**src/rtl/serial_byte_tx_if.sv**
```systemverilog
// Parallel byte hand-off into the serial transmitter: valid/ready handshake.
interface serial_byte_tx_if;
  logic [7:0] tx_data;
  logic       tx_valid;
  logic       tx_ready;

  modport master (output tx_data, output tx_valid, input tx_ready);
  modport slave  (input tx_data, input tx_valid, output tx_ready);
endinterface

```
**src/rtl/serial_byte_tx.sv**
```systemverilog
// Bit-serial byte transmitter: accepts one byte, waits for the peer, then shifts it out
// LSB first with one write strobe per bit. All outputs are registered.
module serial_byte_tx #(
  parameter int START_DLY    = 10,
  parameter int WR_HIGH_CYC  = 10,
  parameter int WR_LOW_CYC   = 10,
  parameter int DROP_TIMEOUT = 64
) (
  input  logic              i_clock_1MHz,
  input  logic              i_rst,          // active-low, asynchronous
  serial_byte_tx_if.slave   tx_if,
  input  logic              i_peer_ready,
  output logic              o_data_out,
  output logic              o_write_out,
  output logic              o_busy,
  output logic              o_done,
  output logic              o_abort,
  output logic              o_timeout_err
);

  localparam int MAX_A   = (START_DLY > WR_HIGH_CYC) ? START_DLY : WR_HIGH_CYC;
  localparam int MAX_B   = (WR_LOW_CYC > DROP_TIMEOUT) ? WR_LOW_CYC : DROP_TIMEOUT;
  localparam int MAX_CYC = (MAX_A > MAX_B) ? MAX_A : MAX_B;
  localparam int CW      = $clog2(MAX_CYC + 1);

  localparam logic [CW-1:0] START_LAST = CW'(START_DLY - 1);
  localparam logic [CW-1:0] HI_LAST    = CW'(WR_HIGH_CYC - 1);
  localparam logic [CW-1:0] LO_LAST    = CW'(WR_LOW_CYC - 1);
  localparam logic [CW-1:0] DROP_LAST  = CW'(DROP_TIMEOUT - 1);
  localparam logic [CW-1:0] CNT_ONE    = CW'(1);

  typedef enum logic [2:0] {
    S_IDLE,
    S_WAIT_RDY,
    S_START,
    S_BIT_HI,
    S_BIT_LO,
    S_WAIT_DROP
  } state_t;

  state_t        r_state;
  logic [CW-1:0] r_cnt;
  logic [2:0]    r_idx;
  logic [7:0]    r_sh;
  logic          r_data_out;
  logic          r_write_out;
  logic          r_busy;
  logic          r_done;
  logic          r_abort;
  logic          r_timeout_err;
  logic          r_tx_ready;

  state_t        w_state_next;
  logic [CW-1:0] w_cnt_next;
  logic [2:0]    w_idx_next;
  logic [7:0]    w_sh_next;
  logic          w_data_next;
  logic          w_write_next;
  logic          w_done_next;
  logic          w_abort_next;
  logic          w_timeout_next;
  logic          w_busy_next;
  logic          w_tx_ready_next;
  logic          w_accept;
  logic          w_drop_abort;

  assign w_accept     = tx_if.tx_valid && r_tx_ready;
  // Peer losing readiness while a byte is being clocked out kills the byte.
  assign w_drop_abort = !i_peer_ready &&
                        ((r_state == S_START) || (r_state == S_BIT_HI) || (r_state == S_BIT_LO));

  always_comb begin
    w_state_next   = r_state;
    w_cnt_next     = r_cnt;
    w_idx_next     = r_idx;
    w_sh_next      = r_sh;
    w_data_next    = r_data_out;
    w_write_next   = r_write_out;
    w_done_next    = 1'b0;
    w_abort_next   = 1'b0;
    w_timeout_next = r_timeout_err;

    case (r_state)
      S_IDLE: begin
        if (w_accept) begin
          w_sh_next      = tx_if.tx_data;
          w_timeout_next = 1'b0;
          w_state_next   = S_WAIT_RDY;
        end
      end

      S_WAIT_RDY: begin
        if (i_peer_ready) begin
          w_cnt_next   = '0;
          w_state_next = S_START;
        end
      end

      S_START: begin
        if (r_cnt == START_LAST) begin
          w_data_next  = r_sh[0];
          w_write_next = 1'b1;
          w_idx_next   = 3'd0;
          w_cnt_next   = '0;
          w_state_next = S_BIT_HI;
        end else begin
          w_cnt_next = r_cnt + CNT_ONE;
        end
      end

      S_BIT_HI: begin
        if (r_cnt == HI_LAST) begin
          w_write_next = 1'b0;
          w_cnt_next   = '0;
          w_state_next = S_BIT_LO;
        end else begin
          w_cnt_next = r_cnt + CNT_ONE;
        end
      end

      S_BIT_LO: begin
        if (r_cnt == LO_LAST) begin
          w_cnt_next = '0;
          if (r_idx != 3'd7) begin
            // Next bit and its strobe rise on the same edge.
            w_sh_next    = r_sh >> 1;
            w_idx_next   = r_idx + 3'd1;
            w_data_next  = r_sh[1];
            w_write_next = 1'b1;
            w_state_next = S_BIT_HI;
          end else begin
            w_done_next  = 1'b1;
            w_data_next  = 1'b0;
            w_state_next = S_WAIT_DROP;
          end
        end else begin
          w_cnt_next = r_cnt + CNT_ONE;
        end
      end

      S_WAIT_DROP: begin
        if (!i_peer_ready) begin
          w_cnt_next   = '0;
          w_state_next = S_IDLE;
        end else if (r_cnt == DROP_LAST) begin
          w_timeout_next = 1'b1;
          w_cnt_next     = '0;
          w_state_next   = S_IDLE;
        end else begin
          w_cnt_next = r_cnt + CNT_ONE;
        end
      end

      default: begin
        w_state_next = S_IDLE;
      end
    endcase

    // Abort overrides everything decided above, including a pending done.
    if (w_drop_abort) begin
      w_state_next = S_IDLE;
      w_data_next  = 1'b0;
      w_write_next = 1'b0;
      w_done_next  = 1'b0;
      w_abort_next = 1'b1;
      w_cnt_next   = '0;
    end

    w_busy_next     = (w_state_next != S_IDLE);
    w_tx_ready_next = (w_state_next == S_IDLE);
  end

  always_ff @(posedge i_clock_1MHz or negedge i_rst) begin
    if (!i_rst) begin
      r_state       <= S_IDLE;
      r_cnt         <= '0;
      r_idx         <= 3'd0;
      r_sh          <= 8'd0;
      r_data_out    <= 1'b0;
      r_write_out   <= 1'b0;
      r_busy        <= 1'b0;
      r_done        <= 1'b0;
      r_abort       <= 1'b0;
      r_timeout_err <= 1'b0;
      r_tx_ready    <= 1'b0;
    end else begin
      r_state       <= w_state_next;
      r_cnt         <= w_cnt_next;
      r_idx         <= w_idx_next;
      r_sh          <= w_sh_next;
      r_data_out    <= w_data_next;
      r_write_out   <= w_write_next;
      r_busy        <= w_busy_next;
      r_done        <= w_done_next;
      r_abort       <= w_abort_next;
      r_timeout_err <= w_timeout_next;
      r_tx_ready    <= w_tx_ready_next;
    end
  end

  assign tx_if.tx_ready = r_tx_ready;
  assign o_data_out     = r_data_out;
  assign o_write_out    = r_write_out;
  assign o_busy         = r_busy;
  assign o_done         = r_done;
  assign o_abort        = r_abort;
  assign o_timeout_err  = r_timeout_err;

endmodule

```
**src/flat_wrapper.sv**
```systemverilog
// flat-port wrapper written by rule: the top's interface ports become plain ports
module serial_byte_tx_flat 
#(
  parameter int START_DLY    = 10,
  parameter int WR_HIGH_CYC  = 10,
  parameter int WR_LOW_CYC   = 10,
  parameter int DROP_TIMEOUT = 64
)
  (i_clock_1MHz, i_rst, i_peer_ready, o_data_out, o_write_out, o_busy, o_done, o_abort, o_timeout_err, tx_if_tx_data, tx_if_tx_valid, tx_if_tx_ready);
  serial_byte_tx_if tx_if_i ();
  input  logic i_clock_1MHz;
  input  logic i_rst;
  input  logic i_peer_ready;
  output logic o_data_out;
  output logic o_write_out;
  output logic o_busy;
  output logic o_done;
  output logic o_abort;
  output logic o_timeout_err;
  input wire logic [$bits(tx_if_i.tx_data)-1:0] tx_if_tx_data;
  input wire logic [$bits(tx_if_i.tx_valid)-1:0] tx_if_tx_valid;
  output wire logic [$bits(tx_if_i.tx_ready)-1:0] tx_if_tx_ready;
  assign tx_if_i.tx_data = tx_if_tx_data;
  assign tx_if_i.tx_valid = tx_if_tx_valid;
  assign tx_if_tx_ready = tx_if_i.tx_ready;
  serial_byte_tx #(.START_DLY(START_DLY), .WR_HIGH_CYC(WR_HIGH_CYC), .WR_LOW_CYC(WR_LOW_CYC), .DROP_TIMEOUT(DROP_TIMEOUT)) u_core (.i_clock_1MHz(i_clock_1MHz), .i_rst(i_rst), .tx_if(tx_if_i), .i_peer_ready(i_peer_ready), .o_data_out(o_data_out), .o_write_out(o_write_out), .o_busy(o_busy), .o_done(o_done), .o_abort(o_abort), .o_timeout_err(o_timeout_err));
endmodule
```
**config.mk**
```make
export PLATFORM = ihp-sg13g2
export DESIGN_NAME = serial_byte_tx_flat
export DESIGN_NICKNAME = d
export VERILOG_FILES = /design/src/rtl/serial_byte_tx_if.sv /design/src/rtl/serial_byte_tx.sv /design/src/flat_wrapper.sv
export SDC_FILE = /design/constraint.sdc
export NUM_CORES = 1
export LEC_CHECK = 0
export ABC_AREA = 1
export BUFFER_PORTS_ARGS = -buffer_cell sg13g2_buf_2
export CORE_MARGIN = 17
export CORE_UTILIZATION = 60
export DETAILED_ROUTE_END_ITERATION = 8
export HOLD_SLACK_MARGIN = 0.02
export PLACE_DENSITY = 0.84
export SLEW_MARGIN = 10
export SYNTH_ARGS = -nofsm -noshare
export SYNTH_HDL_FRONTEND = slang
export SYNTH_SLANG_ARGS = --single-unit
```
**constraint.sdc**
```tcl
create_clock -name i_clock_1MHz -period 2.4 [get_ports i_clock_1MHz]
set_clock_uncertainty 0.2 [all_clocks]
set_input_delay 0.48 -clock i_clock_1MHz [delete_from_list [all_inputs] [get_ports i_clock_1MHz]]
set_output_delay 0.48 -clock i_clock_1MHz [all_outputs]
set_load 0.05 [all_outputs]
```
# Word-level counts from Yosys, hierarchy flattened
# Cells that the tools add are included.
op_classes:
  n_mux: 44
  add_sub_neg: 2
  n_eq_ne: 19
  n_reduce_logical: 21
op_table:
  columns: ["op", "n"]
  rows:
  - ["2-to-1 mux 3 bit", 12]
  - ["2-to-1 mux 7 bit", 5]
  - ["2-to-1 mux 8 bit", 3]
  - ["one-hot mux 7 bit (3 select lines)", 1]
  - ["one-hot mux 3 bit (6 select lines)", 1]
  - ["2-to-1 mux 1 bit", 17]
  - ["one-hot mux 8 bit (2 select lines)", 1]
  - ["inequality test 3 x 2 -> 1 bit (second input constant)", 5]
  - ["AND reduction 4 bit", 3]
  - ["inequality test 2 bit (second input constant)", 4]
  - ["nonzero test 4 bit", 2]
  - ["adder 7 x 1 -> 7 bit (second input constant)", 1]
  - ["== test 7 x 4 -> 1 bit (second input constant)", 1]
  - ["== test 7 x 6 -> 1 bit (second input constant)", 1]
  - ["== test 3 x 2 -> 1 bit (second input constant)", 2]
  - ["== test 3 bit (second input constant)", 2]
  - ["logical NOT 3 bit", 2]
  - ["one-hot mux 3 bit (2 select lines)", 1]
  - ["nonzero test 2 bit", 3]
  - ["nonzero test 3 bit", 2]
  - ["AND reduction 5 bit", 1]
  - ["inequality test 2 x 1 -> 1 bit (second input constant)", 2]
  - ["one-hot mux 1 bit (2 select lines)", 2]
  - ["adder 3 x 1 -> 3 bit (second input constant)", 1]
  - ["other kinds (9)", 11]
word_totals:
  input_bits: 12
  ff_bits: 28
  output_inout_bits: 7
  word_cells: 97

# Logic depth before layout (Yosys ltp)
# Gate-level depths: netlist of the first run.
depth:
  depth_word: 6
  ltp_mapped: 9
  mapped_depth_nobuf: 9

# Worst setup path before layout of the first run
# Ideal clock, no wire load.
synth_timing:
  kind: "input-to-reg"
  from: "input port tx_if_tx_valid"
  to: "register u_core.r_sh[2]"
  n_path_buf: 1
  setup_ns: 0.126
  required_time_ns: 2.074
  cell_stages: 6
  slack_ns: 1.130
  t_arrival_ns: 0.944
  path_cell_list: "nand2_1 -> nor2_1 -> nand2b_2 -> buf_8 -> nand2_1 -> o21ai_1"
synth_via:
  elab_chain_cells: 3
synth_rtl:
  columns: ["item", "line", "text"]
  rows:
  - ["from (decl)", "flat_wrapper.sv:21", "input wire logic [$bits(tx_if_i.tx_valid)-1:0] tx_if_tx_valid;"]
  - ["logical AND 1 bit", "serial_byte_tx.sv:67", "assign w_accept = tx_if.tx_valid && r_tx_ready;"]
  - ["inequality test 2 x 1 -> 1 bit (no source line)", null, null]
  - ["AND reduction 4 bit (no source line)", null, null]
  - ["to (signal assigned)", "serial_byte_tx.sv:190", "r_sh <= w_sh_next;"]
  - ["to (decl)", "serial_byte_tx.sv:44", "logic [7:0] r_sh;"]
# Every way passes these cells.
# A chain may end at the register's enable or synchronous reset.

# Worst setup path in the final report of the first run
layout_timing:
  from: "register u_core.r_state[2]"
  to: "register u_core.r_sh[3]"
layout_via:
  elab_chain_cells: 3
  elab_cells_between_ends: 8
layout_rtl:
  columns: ["item", "line", "text"]
  rows:
  - ["from (decl)", "serial_byte_tx.sv:41", "state_t r_state;"]
  - ["from (signal assigned)", "serial_byte_tx.sv:187", "r_state <= w_state_next;"]
  - ["== test 3 bit or logical NOT 3 bit (tied branches)", "serial_byte_tx.sv:83", "case (r_state)"]
  - ["inequality test 2 bit (no source line) (tied with other cells)", null, null]
  - ["AND reduction 4 bit (no source line)", null, null]
# Parallel ways exist; a longest one is shown, timed or not.

==> impl_results.md, run 1 <==
- Core box area: 0.00429 sq mm
- Worst path max stage delay: 290 ps
- Worst r2r src: u_core.r_state[2]$_DFF_PN0_
- Max-slew violations: 0
- Max Root-Sink Buffers: 2
- Site Rows: 17
- Die W: 101 um
- RSZ-0062 raised after global routing: false
- CP delay by family, top: simple AND/OR/NAND/NOR gates
- Vias in the first global route: 1263
- Final period utilization: 64.2%
- Status: finished clean
- Number of synthesized register bits: 28
- Max-fanout violation count: 0
- Most common cell after layout, fill and taps aside: nand2_1
- Syn_nets: 205
- Cell taking the most area after synthesis: dfrbpq_1
- DR pass1 iterations: 4
- Well-tap cell count: 0
- Crit path depth: 8
- Final WL: 4220 um
- CP endpoint kind: flip-flop
- Worst path cell trace: nand2_2 > buf_1 > inv_1 > nand3_1 > nand2b_2 > buf_1 > nand2_1 > o21ai_1
- Routed Antenna Nets: 0
- Non-Filler Instances: 220
- Layout cell share with drive strength beyond 1: 17.3%
- FF+latch area: 0.00137 sq mm
- Buf/Inv on CP: 3
- Relative slew slack: 90.1%
- Min-delay src: u_core.o_write_out$_DFFE_PN0P_
- Syn Inst Count: 193
- DR WL Metal3: 1840 um
- Total grt overflow: 0
- Area occupied by multi-input gates: 0.00111 sq mm
- Area Growth Syn to Fin: 7.96%
- Yosys warning count: 1
- Seq/Total Area, Yosys: 50.6%
- H-tree Lvls: 2
- Drc violations: 0
- First-pass GRT wire length: 7220 um
- PortBufs: 18
- DR iter-0 viols: 66
- Worst Hold Path Cells: 2
- CTS tree: done
- TNS Setup: 0 ps
- Flop-to-flop setup slack: 860 ps
- DR WL/cell: 19.2 um
- I/O pins: 19
- DR WL Metal4: 80 um
- Netlist area before placement: 0.00271 sq mm
- Nature of the critical path startpoint: flip-flop
- Placed cell count: 215
- Total CTS buffers: 5
- Worst Path Arrival: 1420 ps
- Endpoints failing setup: 0
- Critical path class: flip-flop to flip-flop
- CP dominant cell by count: buf_1
- Register-to-Register Path Depth: 8
- Starting density of the core: 63.3%
- Largest net degree at the start of global routing: 9
- Layout Nets: 234
- Synth top area cells: dfrbpq_1, nand2_1, inv_1
- Slew @ Worst Pin: 248 ps
- Hold Crit Endpoint: u_core.o_write_out$_DFFE_PN0P_
- Post-synth top area share: 50.6%
- Syn avg cell area: 14.1 sq um
- Fmax: 649 MHz
- Minimum clock period after layout: 1540 ps
- Hold WC Path Type: flip-flop to flip-flop
- Netlist cell types: 22
- CTS sink count: 28
- Slowest library cell on the worst path: dfrbpq_1
- VDD IR max: 3.68 mV
- Pwr dens: 448 mW/mm^2
- Hold-fix buffers at CTS: 0
- Leak Pwr: 95.3 nW
- Die Height: 101 um
- Die area: 0.0102 sq mm
- Clock slew at reported path FFs: 80 ps
- Metal2 WL: 2300 um
- Tot GR Track Use: 6.18%
- Initial antenna violation count: 0
- R2r endpoint: u_core.r_sh[3]$_DFFE_PN0P_
- Critical path data required time: 2280 ps
- Commonest cells after routing, fill and taps aside: nand2_1, inv_1, dfrbpq_1
- # fillers: 224
- Post-DP HPWL: 3390 um
- CTS-repair resized insts: 0
- Crit Path Max Fanout: 8
- Clock root buffer: buf_2
- Total number of vias: 1252
- Via-to-Cell Ratio: 5.69
- Worst skew pair latency: 200 ps
- Placer Congestion: 0.510
- Hold Vio Cnt, Final: 0
- Setup bufs post-CTS: 0
- Max-cap violations: 0
- Antenna Cells: 0
==> logic make-up after synthesis <==
family	synth area share (%)
and+or+nand+nor	28.1
DFF	50.6
AOI/OAI and AO/OA	12.4
buffers and inverters	8.36
xor gates and xnor gates	0.535
==> routing by layer <==
metal | vias up | GRT usage [%] | part of all wire (%)
Metal2 | 552 | 16.3 | 55
Metal1 | 688 | - | -
Metal4 | 0 | 0.0473 | 1.9
Metal3 | 12 | 9.33 | 44
Metal5 | - | 0 | 0
==> worst min-delay path: stages, from the launching register on <==
cell	delay [ps]
dfrbpq_1	200
o21ai_1	40
a21oi_1	50
==> sequential cells by signal, summed over array words and instances, names as in the netlist, 3 cells and up <==
name,cells
u_core.r_cnt,7
u_core.r_idx,3
u_core.r_sh,8
u_core.r_state,3
==> stage by stage <==
step / worst slack (ps) / instance area, sq um / utilization [%] / hold WS [ps] / power [mW]
after floorplan: 1130 / 2710 / - / 79.5 / 1.11
after detailed placement: 882 / 2880 / 67.2 / 98.4 / 1.20
after CTS: 881 / 2930 / 68.3 / 119 / 1.32
final: 860 / 2930 / 68.3 / 118 / 1.31
after global routing: 706 / 2930 / 68.3 / 138 / 1.39
after global placement: 937 / 2880 / 67.2 / 93.8 / 1.18
==> power by group <==
part / internal [mW] / switching (mW) / total, mW
Clock: 0.0421 / 0.0892 / 0.131
Sequential: 0.802 / 0.0390 / 0.841
Combinational: 0.110 / 0.230 / 0.340
==> worst max path at each step <==
stage | from | end | slack, ps
6_report | u_core.r_state[2]$_DFF_PN0_ | u_core.r_sh[3]$_DFFE_PN0P_ | 860
3_3_place_gp | tx_if_tx_valid | u_core.r_sh[3]$_DFFE_PN0P_ | 940
3_5_place_dp | tx_if_tx_valid | u_core.r_sh[0]$_DFFE_PN0P_ | 880
4_1_cts | u_core.r_state[1]$_DFF_PN0_ | u_core.r_sh[3]$_DFFE_PN0P_ | 880
2_1_floorplan | tx_if_tx_valid | u_core.r_sh[2]$_DFFE_PN0P_ | 1130
5_1_grt | u_core.r_state[1]$_DFF_PN0_ | u_core.r_sh[3]$_DFFE_PN0P_ | 710
==> area by class of cell <==
type | count | share of cell area, %
flip-flops and latches | 28 | 46.8
multi-input cells | 129 | 38.0
repair buffers | 25 | 7.37
inverters | 33 | 6.20
clock buffers | 5 | 1.55
==> synth_stat cells <==
cell type and instances:
a21oi_1 15, nor2_1 23, nor2b_1 2, inv_2 1, a221oi_1 1, dfrbpq_1 28
buf_4 1, a21oi_2 1, buf_1 1, nor3_2 1, nand3_1 11, and2_1 1
nor3_1 7, nand2_1 35, nor2_2 4, nand2b_2 1, nor4_1 1, nand2_2 6
inv_1 32, o21ai_1 19, buf_8 1, xnor2_1 1
Note: power is estimated with default switching activity, not from simulation.
==> inputs of run 2 (changes only) <==
--- a/config.mk
+++ b/config.mk
@@ -5,13 +5,13 @@
 export SDC_FILE = /design/constraint.sdc
 export NUM_CORES = 1
 export LEC_CHECK = 0
-export ABC_AREA = 1
+export ABC_AREA = 0
 export BUFFER_PORTS_ARGS = -buffer_cell sg13g2_buf_2
 export CORE_MARGIN = 17
-export CORE_UTILIZATION = 60
+export CORE_UTILIZATION = 53
 export DETAILED_ROUTE_END_ITERATION = 8
 export HOLD_SLACK_MARGIN = 0.02
-export PLACE_DENSITY = 0.84
+export PLACE_DENSITY = 0.78
 export SLEW_MARGIN = 10
 export SYNTH_ARGS = -nofsm -noshare
 export SYNTH_HDL_FRONTEND = slang
==> constraint.sdc (replaced) <==
create_clock -name i_clock_1MHz -period 1.3 [get_ports i_clock_1MHz]
set_clock_uncertainty 0.2 [all_clocks]
set_input_delay 0.26 -clock i_clock_1MHz [delete_from_list [all_inputs] [get_ports i_clock_1MHz]]
set_output_delay 0.26 -clock i_clock_1MHz [all_outputs]
set_load 0.05 [all_outputs]
==> run 2 against run 1 <==
Net effect: clock-buffer cell count unchanged; via count up 22%; combinational power up 87%; synthesized cell count down 7.8%; global-route usage up 0.55 points; final area up 14%; worst setup slack worse by 820 ps.
==> impl_results.md, run 2 <==
- Crit Path Max Fanout: 8
- Max-slew violations: 0
- Critical path data required time: 1180 ps
- Seq pwr share: 61.9%
- Routed Antenna Nets: 0
- Place WS: -17.2 ps
- # fillers: 284
- Cell taking the most area after synthesis: dfrbpq_1
- Synth top area cells: dfrbpq_1, mux2_1, o21ai_1
- DR WL/cell: 26.4 um
- Vias in the first global route: 1471
- FF+latch area: 0.00138 sq mm
- Clock power share: 12.7%
- Worst skew pair latency: 200 ps
- Max-fanout violation count: 0
- Total CTS buffers: 5
- Placed Area: 0.00320 sq mm
- Pwr dens: 747 mW/mm^2
- Layout cell share with drive strength beyond 1: 20.8%
- Most flops, register: u_core.r_sh
- Design area: 0.00335 sq mm
- Largest net degree at the start of global routing: 9
- R2r endpoint: u_core.r_sh[5]$_DFFE_PN0P_
- Site Rows: 19
- Placer Congestion: 0.452
- First-pass GRT wire length: 9090 um
- Antenna Cells: 0
- Top_reg_cell synth: dfrbpq_1
- Total number of vias: 1528
- Commonest cells post-synth: dfrbpq_1, o21ai_1, mux2_1, nor2_1, a21oi_1
- Die W: 109 um
- Yosys warning count: 1
- Endpoints failing setup: 0
- Die Height: 109 um
- Register-to-Register Path Depth: 4
- Total grt overflow: 0
- Largest registers: u_core.r_sh (8), u_core.r_cnt (7)
- Flop-to-flop setup slack: 40 ps
- Final period utilization: 96.8%
- Net Sw Frac: 24.6%
- Netlist cell types: 29
- CP endpoint kind: flip-flop
- Starting density of the core: 55.7%
- H-tree Lvls: 2
- Clock root buffer: buf_4
- Most frequent cell after synthesis: dfrbpq_1
- Syn avg cell area: 16.8 sq um
- I/O pins: 19
- Leak Pwr: 143 nW
- Max-cap violations: 0
- Clock slew at reported path FFs: 50 ps
- Psw: 0.615 mW
- Most common cell after layout, fill and taps aside: buf_2
- Commonest cells after routing, fill and taps aside: buf_2, dfrbpq_1, buf_1
- Syn Inst Count: 178
- Worst r2r src: u_core.r_state[1]$_DFF_PN0_
- Max reg flops: 8
- Netlist area before placement: 0.00300 sq mm
- Hold WC Path Type: input pin to flip-flop
- Via-to-Cell Ratio: 6.91
- Syn_nets: 190
- Layout Nets: 235
- Tot GR Track Use: 6.73%
- Number of synthesized register bits: 28
- Core box area: 0.00538 sq mm
- Die area: 0.0119 sq mm
- Minimum clock period after layout: 1260 ps
- Area occupied by multi-input gates: 0.00146 sq mm
- Post-synth top area share: 45.8%
- DR iter-0 viols: 218
- CTS tree: done
- Status: finished clean
- Comb power frac: 25.4%
- Fmax: 795 MHz
- Max Root-Sink Buffers: 2
- Well-tap cell count: 0
- CTS sink count: 28
- Seq/Total Area, Yosys: 45.8%
- Critical path class: flip-flop to flip-flop
- Final Worst Setup Slack: 41.6 ps
- Hold Vio Cnt, Final: 0
- Drc violations: 0
- VDD IR max: 4.42 mV
- Crit path from: u_core.r_state[1]$_DFF_PN0_
- Final WL: 5820 um
- Slew @ Worst Pin: 230 ps
- PortBufs: 18
- DR pass1 iterations: 4
- Nature of the critical path startpoint: flip-flop
- Hold-fix buffers at CTS: 0
- Area Growth Syn to Fin: 11.7%
- Relative slew slack: 90.8%
- Internal Power: 1.89 mW
- Worst Path Arrival: 1140 ps
- Initial antenna violation count: 0
- Post-DP HPWL: 4530 um
- CP Capture Point: u_core.r_sh[5]$_DFFE_PN0P_
==> run 2: cell type report <==
class / count / share of cell area (%)
Inverter: 10 / 1.63
Multi-Input combinational cell: 132 / 43.7
Clock buffer: 5 / 2.17
Sequential cell: 28 / 41.2
Timing Repair Buffer: 46 / 11.3
==> run 2: logic make-up after synthesis <==
| kind of cell | Yosys count | synth area share (%) |
|---|---|---|
| flops | 28 | 45.8 |
| compound gates | 48 | 17.2 |
| mux | 15 | 9.08 |
| simple gates | 69 | 22.0 |
| buf+inv | 18 | 5.87 |
==> run 2: layer usage <==
metal,wire (um),up-vias,track usage (%)
Metal1,-,750,-
Metal5,0,-,0
Metal3,2330,106,9.15
Metal2,2980,672,19.0
Metal4,522,0,0.161
==> run 2: worst max-delay path, stage by stage (launching register included) <==
cell and delay, ps:
dfrbpq_2 220, nand2b_2 180, or2_2 240, mux2_1 170, mux2_1 130
==> run 2: how the worst min path moves through the flow <==
stage                                             endpoint  cells past startpoint  slack, ps                        startpoint
final                           u_core.r_sh[7]$_DFFE_PN0P_                      3         30                  tx_if_tx_data[7]
after global routing            u_core.r_sh[7]$_DFFE_PN0P_                      3         50                  tx_if_tx_data[7]
after CTS                       u_core.r_sh[7]$_DFFE_PN0P_                      3         30                  tx_if_tx_data[7]
after detailed placement     u_core.o_data_out$_DFFE_PN0P_                      2         90     u_core.o_data_out$_DFFE_PN0P_
after global placement    u_core.o_timeout_err$_DFFE_PN0P_                      2         70  u_core.o_timeout_err$_DFFE_PN0P_
after floorplan                 u_core.r_sh[7]$_DFFE_PN0P_                      2         80        u_core.r_sh[7]$_DFFE_PN0P_
==> run 2: per-stage QoR <==
stage	TNS (ps)	hold slack [ps]	power (mW)	utilization, %	std cells
3_3_place_gp	0	74.2	2.13	59.6	210
2_1_floorplan	0	75.9	2.00	-	178
3_5_place_dp	-23.1	85.0	2.17	59.6	210
6_report	0	31.8	2.50	62.3	221
5_1_grt	-45.2	48.8	2.62	62.3	221
4_1_cts	0	27.1	2.48	61.1	216
==> run 2: power by group through the flow <==
stage / Clock (mW) / Combinational (mW) / Sequential, mW
final: 0.317 / 0.636 / 1.55
after global routing: 0.354 / 0.696 / 1.57
after CTS: 0.324 / 0.614 / 1.55
after detailed placement: 0 / 0.610 / 1.56
after global placement: 0 / 0.578 / 1.55
after floorplan: 0 / 0.411 / 1.58
==> run 2: what timing repair did <==
item	in CTS	in global routing
pin swaps	1	2
endpoints found under the setup margin	4	17
endpoints found under the hold margin	0	0
resized for setup	1	11
setup buffers	1	5
==> inputs of run 3 (changes only) <==
==> constraint.sdc (replaced) <==
create_clock -name i_clock_1MHz -period 1.3 [get_ports i_clock_1MHz]
set_clock_uncertainty 0.2 [all_clocks]
set_input_delay 0.13 -clock i_clock_1MHz [delete_from_list [all_inputs] [get_ports i_clock_1MHz]]
set_output_delay 0.13 -clock i_clock_1MHz [all_outputs]
set_load 0.05 [all_outputs]
==> run 3 against run 2 <==
Net effect: utilization increased by 2.4 points; flip-flop and latch count unchanged; maximum frequency decreased by 0.89%; sequential power about the same; final area increased by 3.8%; cell count increased by 2.3%; combinational power about the same; clock power about the same; clock-buffer cell count unchanged; wire length decreased by 3.4%.
==> impl_results.md, run 3 (synthesis gave the netlist of run 2 again) <==
- Status: finished clean
- Max reg flops: 8
- Worst Hold Path Cells: 3
- Max-fanout violation count: 0
- Antenna Cells: 0
- PortBufs: 18
- Hold Vio Cnt, Final: 0
- H-tree Lvls: 2
- Clock slew at reported path FFs: 50 ps
- R2r endpoint: u_core.r_sh[5]$_DFFE_PN0P_
- DR WL Metal3: 2380 um
- DR WL Metal4: 414 um
- Via-to-Cell Ratio: 6.66
- Worst skew pair latency: 190 ps
- Design area: 0.00348 sq mm
- Critical path class: input pin to flip-flop
- DR pass1 iterations: 4
- Total grt overflow: 0
- Metal2 WL: 2830 um
- Initial antenna violation count: 0
- Worst Path Arrival: 1130 ps
- Pwr dens: 717 mW/mm^2
- CP delay by family, top: buffers and inverters
- Tot GR Track Use: 6.70%
- Placer Congestion: 0.449
- RSZ-0062 raised after global routing: true
- Drc violations: 0
- I/O pins: 19
- Max-slew violations: 0
- Total CTS buffers: 5
- Site Rows: 19
- DR WL/cell: 24.9 um
- Die Height: 109 um
- Endpoints failing setup: 0
- Register-to-Register Path Depth: 4
- Total power: 2.49 mW
- Relative slew slack: 90.1%
- Layout cell share with drive strength beyond 1: 21.2%
- Final Worst Setup Slack: 30.3 ps
- CP endpoint kind: flip-flop
- Leak Pwr: 144 nW
- Max Root-Sink Buffers: 2
- Nature of the critical path startpoint: input pin
- Buf/Inv on CP: 2
- Slew @ Worst Pin: 247 ps
- Area Growth Syn to Fin: 16.0%
- Crit Path Max Fanout: 7
- Commonest cells after routing, fill and taps aside: buf_2, dfrbpq_1, o21ai_1, buf_1, mux2_1
- Layout Nets: 240
- Non-Filler Instances: 226
- CTS tree: done
- Die W: 109 um
- Clock root buffer: buf_4
- Vias in the first global route: 1479
- Minimum clock period after layout: 1270 ps
- Placed Area: 0.00320 sq mm
- Routed Antenna Nets: 0
- Total number of vias: 1505
- CTS sink count: 28
- Starting density of the core: 55.7%
- Die area: 0.0119 sq mm
- Slowest library cell on the worst path: dlygate4sd3_1
- TNS Setup: 0 ps
- Max-cap violations: 0
- Core box area: 0.00538 sq mm
- Fmax: 788 MHz
- Most flops, register: u_core.r_sh
- Hold WC Path Type: input pin to flip-flop
- VDD IR max: 3.00 mV
- Worst path cell trace: dlygate4sd3_1 > buf_2 > nand2_2 > a21o_2 > or3_1 > a221oi_1
- Flop-to-flop setup slack: 50 ps
- Final period utilization: 97.7%
- Hold Crit Endpoint: u_core.r_sh[1]$_DFFE_PN0P_
- Placed cell count: 208
- First-pass GRT wire length: 9190 um
- Final WL: 5630 um
- Worst r2r src: u_core.r_cnt[3]$_DFFE_PN0P_
- Place WS: 5.93 ps
- Post-DP HPWL: 4240 um
- Critical path data required time: 1160 ps
- Worst path max stage delay: 350 ps
- Largest net degree at the start of global routing: 9
- DR iter-0 viols: 96
- Min-delay src: tx_if_tx_data[1]
- Well-tap cell count: 0
- Largest registers: u_core.r_sh (8), u_core.r_cnt (7)
[run 3: cell count changes in the layout (fill, tap and decap cells not counted)]
cell and change:
buf_2 +1, dfrbpq_2 -2, dfrbpq_1 +2, dlygate4sd3_1 +7, buf_1 -6, buf_8 +1, buf_4 +2
[run 3: final cells by class]
| cell class | instances | area, sq um |
|---|---|---|
| Sequential cell | 28 | 1380 |
| Clock buffer | 5 | 72.6 |
| Fill cell | 252 | 1900 |
| Inverter | 10 | 54.4 |
| Timing Repair Buffer | 51 | 510 |
| Multi-Input combinational cell | 132 | 1460 |
[run 3: report_power, final]
group / internal, mW / switching (mW) / total (mW)
clock network: 0.142 / 0.171 / 0.314
logic: 0.306 / 0.328 / 0.633
registers: 1.45 / 0.0981 / 1.55
total: 1.90 / 0.597 / 2.49
[run 3: worst max-delay path by stage]
stage / cells after the start / start / endpoint
floorplan: 6 / u_core.r_cnt[0]$_DFFE_PN0P_ / u_core.r_sh[0]$_DFFE_PN0P_
global placement: 4 / u_core.r_state[2]$_DFF_PN0_ / u_core.r_sh[3]$_DFFE_PN0P_
detailed placement: 4 / u_core.r_state[0]$_DFF_PN0_ / u_core.r_sh[5]$_DFFE_PN0P_
CTS: 5 / u_core.r_cnt[3]$_DFFE_PN0P_ / u_core.r_idx[2]$_DFFE_PN0P_
global route: 6 / u_core.r_cnt[0]$_DFFE_PN0P_ / u_core.o_done$_DFF_PN0_
finish: 6 / i_peer_ready / u_core.r_cnt[3]$_DFFE_PN0P_
[run 3: worst register-to-register path, delay by kind of cell, from the launching register on]
kind            cells  stage delay (ps)
flops               1              220
simple gates        2              320
compound gates      1              200
mux                 1              190
[run 3: layer usage]
metal	part of all wire, %	vias to the layer above	track usage (%)
Metal3	42	65	9.51
Metal1	-	761	-
Metal4	7.4	0	0.161
Metal2	50	679	18.4
Metal5	0	-	0
[run 3: repair_timing]
action                                 CTS  global route
setup endpoints to repair                3            24
pin swaps                                1             3
setup buffers                            1             5
gates cloned                             0             0
hold buffers                             7             0
resized for setup                        2            13
endpoints found under the hold margin   15             0
[run 3: stage by stage]
step	hold WS [ps]	util (%)
finish	34.9	64.7
floorplan	25.6	-
detailed placement	73.9	59.5
CTS	23.9	63.2
global route	30.6	64.7
global placement	74.3	59.5
